<file path="src/rtl/stream_upsizer_if.sv">
// Valid/ready bundle for stream_upsizer: narrow input beat side and wide output word side.
// Flush-mode signals (in_last, out_cnt, out_last) exist only when UPSIZER_FLUSH_EN is defined.
interface stream_upsizer_if #(
  parameter int DATA_W = 32,
  parameter int RATIO  = 4
) ();
`ifdef UPSIZER_FLUSH_EN
  localparam int CNT_W = $clog2(RATIO + 1);
`endif

  logic                       in_valid;
  logic                       in_ready;
  logic [DATA_W-1:0]          in_data;
  logic                       out_valid;
  logic                       out_ready;
  logic [DATA_W*RATIO-1:0]    out_data;
`ifdef UPSIZER_FLUSH_EN
  logic                       in_last;
  logic [CNT_W-1:0]           out_cnt;
  logic                       out_last;
`endif

  modport slave (
    input  in_valid, in_data, out_ready,
    output in_ready, out_valid, out_data
`ifdef UPSIZER_FLUSH_EN
    , input  in_last
    , output out_cnt, out_last
`endif
  );

  modport master (
    output in_valid, in_data, out_ready,
    input  in_ready, out_valid, out_data
`ifdef UPSIZER_FLUSH_EN
    , output in_last
    , input  out_cnt, out_last
`endif
  );
endinterface

</file>
<file path="src/rtl/stream_upsizer.sv">
// Packs RATIO consecutive DATA_W-bit beats into one registered DATA_W*RATIO-bit word, lane 0 first.
// Optional UPSIZER_FLUSH_EN: in_last closes a word early, reporting out_cnt and out_last.
module stream_upsizer #(
  parameter int DATA_W = 32,
  parameter int RATIO  = 4
) (
  input  logic              clk,
  input  logic              rst_n,
  stream_upsizer_if.slave   bus
);
  localparam int IDX_W  = $clog2(RATIO);
  localparam int WORD_W = DATA_W * RATIO;
  localparam int ACC_W  = DATA_W * (RATIO - 1);
  localparam logic [IDX_W-1:0] IDX_LAST = IDX_W'(RATIO - 1);
`ifdef UPSIZER_FLUSH_EN
  localparam int CNT_W = $clog2(RATIO + 1);
`endif

  logic [IDX_W-1:0]   idx_r;
  logic [ACC_W-1:0]   acc_r;
  logic               out_full_r;
  logic [WORD_W-1:0]  out_data_r;
`ifdef UPSIZER_FLUSH_EN
  logic [CNT_W-1:0]   out_cnt_r;
  logic               out_last_r;
`endif

  logic               last_term_s;
  logic               in_ready_s;
  logic               accept_s;
  logic               complete_s;
  logic [WORD_W-1:0]  word_s;

`ifdef UPSIZER_FLUSH_EN
  assign last_term_s = bus.in_last;
`else
  assign last_term_s = 1'b0;
`endif

  // Stall input only when the next beat would complete a word that has nowhere to go.
  assign in_ready_s = ((idx_r != IDX_LAST) && !last_term_s) || !out_full_r || bus.out_ready;
  assign accept_s   = bus.in_valid && in_ready_s;
  assign complete_s = accept_s && ((idx_r == IDX_LAST) || last_term_s);

  // Assemble the completed word: collected lanes below idx, incoming beat at idx, zeros above.
  always_comb begin
    word_s = '0;
    for (int k = 0; k < RATIO - 1; k++) begin
      if (IDX_W'(k) < idx_r) begin
        word_s[k*DATA_W +: DATA_W] = acc_r[k*DATA_W +: DATA_W];
      end else begin
        word_s[k*DATA_W +: DATA_W] = {DATA_W{1'b0}};
      end
    end
    word_s[int'(idx_r)*DATA_W +: DATA_W] = bus.in_data;
  end

  // Lane counter, assembly buffer and output register.
  always_ff @(posedge clk or negedge rst_n) begin
    if (!rst_n) begin
      idx_r      <= '0;
      acc_r      <= '0;
      out_full_r <= 1'b0;
      out_data_r <= '0;
`ifdef UPSIZER_FLUSH_EN
      out_cnt_r  <= '0;
      out_last_r <= 1'b0;
`endif
    end else begin
      if (complete_s) begin
        // The output register is free or draining this edge, so it can load directly.
        out_data_r <= word_s;
        out_full_r <= 1'b1;
        idx_r      <= '0;
        acc_r      <= '0;
`ifdef UPSIZER_FLUSH_EN
        out_cnt_r  <= CNT_W'(idx_r) + CNT_W'(1);
        out_last_r <= last_term_s;
`endif
      end else begin
        if (accept_s) begin
          acc_r[int'(idx_r)*DATA_W +: DATA_W] <= bus.in_data;
          idx_r <= idx_r + IDX_W'(1);
        end else begin
          idx_r <= idx_r;
        end
        if (out_full_r && bus.out_ready) begin
          out_full_r <= 1'b0;
        end else begin
          out_full_r <= out_full_r;
        end
      end
    end
  end

  assign bus.in_ready  = in_ready_s;
  assign bus.out_valid = out_full_r;
  assign bus.out_data  = out_data_r;
`ifdef UPSIZER_FLUSH_EN
  assign bus.out_cnt   = out_cnt_r;
  assign bus.out_last  = out_last_r;
`endif

endmodule

</file>
<file path="src/flat_wrapper.sv">
// flat-port wrapper written by rule: the top's interface ports become plain ports
module stream_upsizer_flat 
#(
  parameter int DATA_W = 32,
  parameter int RATIO  = 4
)
  (clk, rst_n, bus_in_valid, bus_in_data, bus_out_ready, bus_in_ready, bus_out_valid, bus_out_data);
  stream_upsizer_if #(.DATA_W(DATA_W), .RATIO(RATIO)) bus_i ();
  input  logic clk;
  input  logic rst_n;
  input wire logic [$bits(bus_i.in_valid)-1:0] bus_in_valid;
  input wire logic [$bits(bus_i.in_data)-1:0] bus_in_data;
  input wire logic [$bits(bus_i.out_ready)-1:0] bus_out_ready;
  output wire logic [$bits(bus_i.in_ready)-1:0] bus_in_ready;
  output wire logic [$bits(bus_i.out_valid)-1:0] bus_out_valid;
  output wire logic [$bits(bus_i.out_data)-1:0] bus_out_data;
  assign bus_i.in_valid = bus_in_valid;
  assign bus_i.in_data = bus_in_data;
  assign bus_i.out_ready = bus_out_ready;
  assign bus_in_ready = bus_i.in_ready;
  assign bus_out_valid = bus_i.out_valid;
  assign bus_out_data = bus_i.out_data;
  stream_upsizer #(.DATA_W(DATA_W), .RATIO(RATIO)) u_core (.clk(clk), .rst_n(rst_n), .bus(bus_i));
endmodule
</file>
<file path="config.mk">
export PLATFORM = ihp-sg13g2
export DESIGN_NAME = stream_upsizer_flat
export DESIGN_NICKNAME = d
export VERILOG_FILES = /design/src/rtl/stream_upsizer_if.sv /design/src/rtl/stream_upsizer.sv /design/src/flat_wrapper.sv
export SDC_FILE = /design/constraint.sdc
export NUM_CORES = 1
export LEC_CHECK = 0
export BUFFER_PORTS_ARGS = -buffer_cell sg13g2_buf_4
export CELL_PAD_IN_SITES_DETAIL_PLACEMENT = 1
export CELL_PAD_IN_SITES_GLOBAL_PLACEMENT = 1
export CORE_AREA = 20 20 215 218
export CTS_BUF_LIST = sg13g2_buf_4
export DETAILED_ROUTE_END_ITERATION = 8
export DIE_AREA = 0 0 235 238
export HOLD_SLACK_MARGIN = 0.02
export PLACE_DENSITY_LB_ADDON = 0.1
export SYNTH_ARGS = -nofsm -noshare
export SYNTH_HDL_FRONTEND = slang
export SYNTH_SLANG_ARGS = --single-unit
</file>
<file path="constraint.sdc">
create_clock -name clk -period 1.3 [get_ports clk]
set_input_delay 0.13 -clock clk [delete_from_list [all_inputs] [get_ports clk]]
set_output_delay 0.13 -clock clk [all_outputs]
set_load 0.02 [all_outputs]
</file>
==> flow_metrics.py <==
metrics = {
    "synth": {
        "syn_inst": 825,
        "netlist_top_cells_area": "dfrbpq_1 (63%), mux2_1 (10%), a21o_1 (4.6%), o21ai_1 (3.3%), nor2_1 (2.6%)",
        "synthMostInstantiatedCell": "dfrbpq_1",
        "yosysSeqAreaShare_pct": 63.4,
        "synth_top_area_cell": "dfrbpq_1",
        "ys.flop_type": "dfrbpq_1",
        "synth.lib_cells_used.distinct": 22,
        "synthTopCellsByCount": "dfrbpq_1 (227), mux2_1 (98), inv_1 (65)",
        "yosys.area.top_type_share_pct": 63.4,
        "synth_seq_cells": 227,
        "ys_warn_count": 1,
        "avgSynthCellArea_um2": 21.2,
        "syn_area_mm2": 0.0175,
        "syn_nets": 861,
    },
    "floorplan": {
        "initial_core_util_pct": 46.8,
        "nWellTaps": 0,
        "coreArea_mm2": 0.0375,
        "die-area_mm2": 0.0559,
        "die_h_um": 238,
        "fp-row-count": 51,
        "fp.dieW_um": 235,
        "boundaryPins": 166,
    },
    "sta": {
        "finalCritPeriodShare_pct": 93.9,
        "fmax_mhz": 819,
        "drv_fanout": 0,
        "setup_violations": 0,
        "worstMarginPinSlew_ns": 0.241,
        "slew_headroom_pct": 90.4,
        "final.setup.tns_ns": 0,
        "grt_setup_unrepaired": "false",
        "finClkSkew_ns": 0.0228,
        "min_period_ns": 1.22,
        "timing.final.ws_setup_ns": 0.0795,
        "final_hold_viol_count": 0,
        "final_max_slew_viol_count": 0,
    },
    "place": {
        "portBuffers": 165,
        "detailed_place_hpwl_mm": 30.9,
        "place_congestion": 0.544,
        "post-place-ws_ns": 0.0360,
    },
    "route": {
        "wl_metal3_mm": 17.7,
        "detail_route.first_pass.iterations": 4,
        "viasPerCell": 6.12,
        "drcViolationCount": 0,
        "drt_iter0_drc": 213,
        "wl_metal2_mm": 21.7,
        "routedWlPerCell_um": 34.0,
        "wirelength_mm": 39.6,
        "metal4_length_um": 202,
        "vias": 7137,
        "drtAntennaViolNets": 0,
    },
    "layout": {
        "drive_gt1_share_pct": 23.0,
        "diodes": 0,
        "final_util_pct": 58.2,
        "fillers": 2243,
        "syn2layout_area_growth_pct": 24.4,
        "final_nets": 1183,
    },
    "clocking": {
        "ctsLongestPathBuffers": 3,
        "clock-sinks": 227,
        "cts_tree": "built",
        "cts-htree-levels": 3,
        "cts_buffers": 48,
        "cts-root-buf": "buf_4",
        "cts.clk_slew.worst_paths_ns": 0.05,
        "clk_latency_ns": 0.39,
    },
    "run_status": {
        "status": "finished clean",
    },
    "worst_setup_path": {
        "worstSetupEndpointType": "flop",
        "path_max_fanout": 8,
        "arrival_ns": 1.49,
        "startpoint_type": "flop",
        "required_ns": 1.57,
        "worstSetupPathType": "reg2reg",
    },
    "global_route": {
        "grt_max_degree": 9,
        "grt_use_total_pct": 9.31,
        "grt_pass1_vias": 7977,
        "grt_pass1_wl_mm": 60.5,
        "antenna_found_initial": 0,
        "grt_overflow_total": 0,
    },
    "power": {
        "power_per_cell_area_mw_per_mm2": 1210,
        "ir_drop_v": 0.0149,
        "totalPowerFinal_mw": 26.4,
        "total_leakage_power_nw": 1040,
    },
    "min_path": {
        "worstHoldPathType": "in2reg",
    },
    "flow_run": {
        "cap_viol_max_count": 0,
    },
}
[worst paths after layout]
kind / start / slack, ns / end / cells after the start
worst max-delay path: u_core.idx_r[0]$_DFFE_PN0P_ / 0.08 / u_core.acc_r[8]$_DFFE_PN0P_ / 6
worst min-delay path: bus_in_valid / 0.08 / u_core.idx_r[0]$_DFFE_PN0P_ / 4
worst max register to register: u_core.idx_r[0]$_DFFE_PN0P_ / 0.08 / u_core.acc_r[8]$_DFFE_PN0P_ / 6
worst min register to register: u_core.acc_r[71]$_DFFE_PN0P_ / 0.30 / u_core.bus.out_data[71]$_DFFE_PN0P_ / 2
max in group asynchronous: rst_n / 0.78 / u_core.bus.out_data[119]$_DFFE_PN0P_ / 3
min in group asynchronous: rst_n / 0.09 / u_core.bus.out_data[113]$_DFFE_PN0P_ / 2
[report_power, final]
group	internal [mW]	total, mW	switching [mW]
Combinational	4.12	7.85	3.73
Clock	1.44	3.11	1.67
Sequential	14.0	15.4	1.43
[cells by family (layout without fill, tap and decap cells)]
family	after synthesis	in the layout	share of synthesized area (%)
simple gates	173	173	8.68
buf+inv	134	475	6.10
mux	98	98	10.1
flops	227	227	63.4
compound gates	193	193	11.6
[worst max-delay path, cell delays in order, from the launching register on]
cell and delay [ns]:
dfrbpq_1 0.24, buf_1 0.15, buf_1 0.19, buf_1 0.22, o21ai_1 0.11, a21oi_1 0.10
nand2b_1 0.09
[through the flow]
| step | std cells | hold WS (ns) | instance area [um2] |
|---|---|---|---|
| after floorplan | 825 | 0.227 | 17500 |
| after global placement | 1065 | 0.291 | 20400 |
| after detailed placement | 1065 | 0.292 | 20400 |
| after CTS | 1166 | 0.0520 | 21800 |
| after global routing | 1166 | 0.0655 | 21800 |
| final | 1166 | 0.0810 | 21800 |
[layout make-up]
cell class / instances / area (um2) / area share, %
clock buffers: 49 / 711 / 3.26
inverters: 65 / 354 / 1.62
repair buffers: 341 / 4140 / 19.0
clock inverters: 20 / 123 / 0.566
multi-input cells: 464 / 5350 / 24.5
flip-flops and latches: 227 / 11100 / 51.0
[flip-flops by register name, summed over array words and instances (netlist names)]
name,count
u_core.acc_r,96
u_core.bus.out_data,128
u_core.bus.out_valid,1
u_core.idx_r,2
[timing repair]
item | in CTS | in global routing
hold endpoints to repair | 86 | 0
endpoints found under the setup margin | 0 | 50
setup buffers | 0 | 0
gates resized for setup | 0 | 7
hold buffers | 32 | 0
[placed cells by master, fill, tap and decap left out]
cell type        n
nand2_1          2
buf_4          216
and2_1          35
a21o_1          64
nand2b_1        32
dfrbpq_1       227
a21oi_1         33
buf_2           38
and3_1           1
or2_1            1
nand3_1          2
nand3b_1         3
inv_1           79
nor2_2           1
inv_4            1
a22oi_1         32
mux2_1          98
inv_2            5
nand4_1         31
nor2_1          64
o21ai_1         64
nand2b_2         1
buf_8            6
dlygate4sd3_1   32
buf_1           98
[layer usage]
metal	vias to the layer above	global-route usage, %	share of wire, %
Metal2	3421	23.2	55
Metal3	53	14.8	45
Metal1	3663	-	-
Metal4	0	0.0154	0.51
Metal5	-	0	0
(Power assumes the default switching activity.)
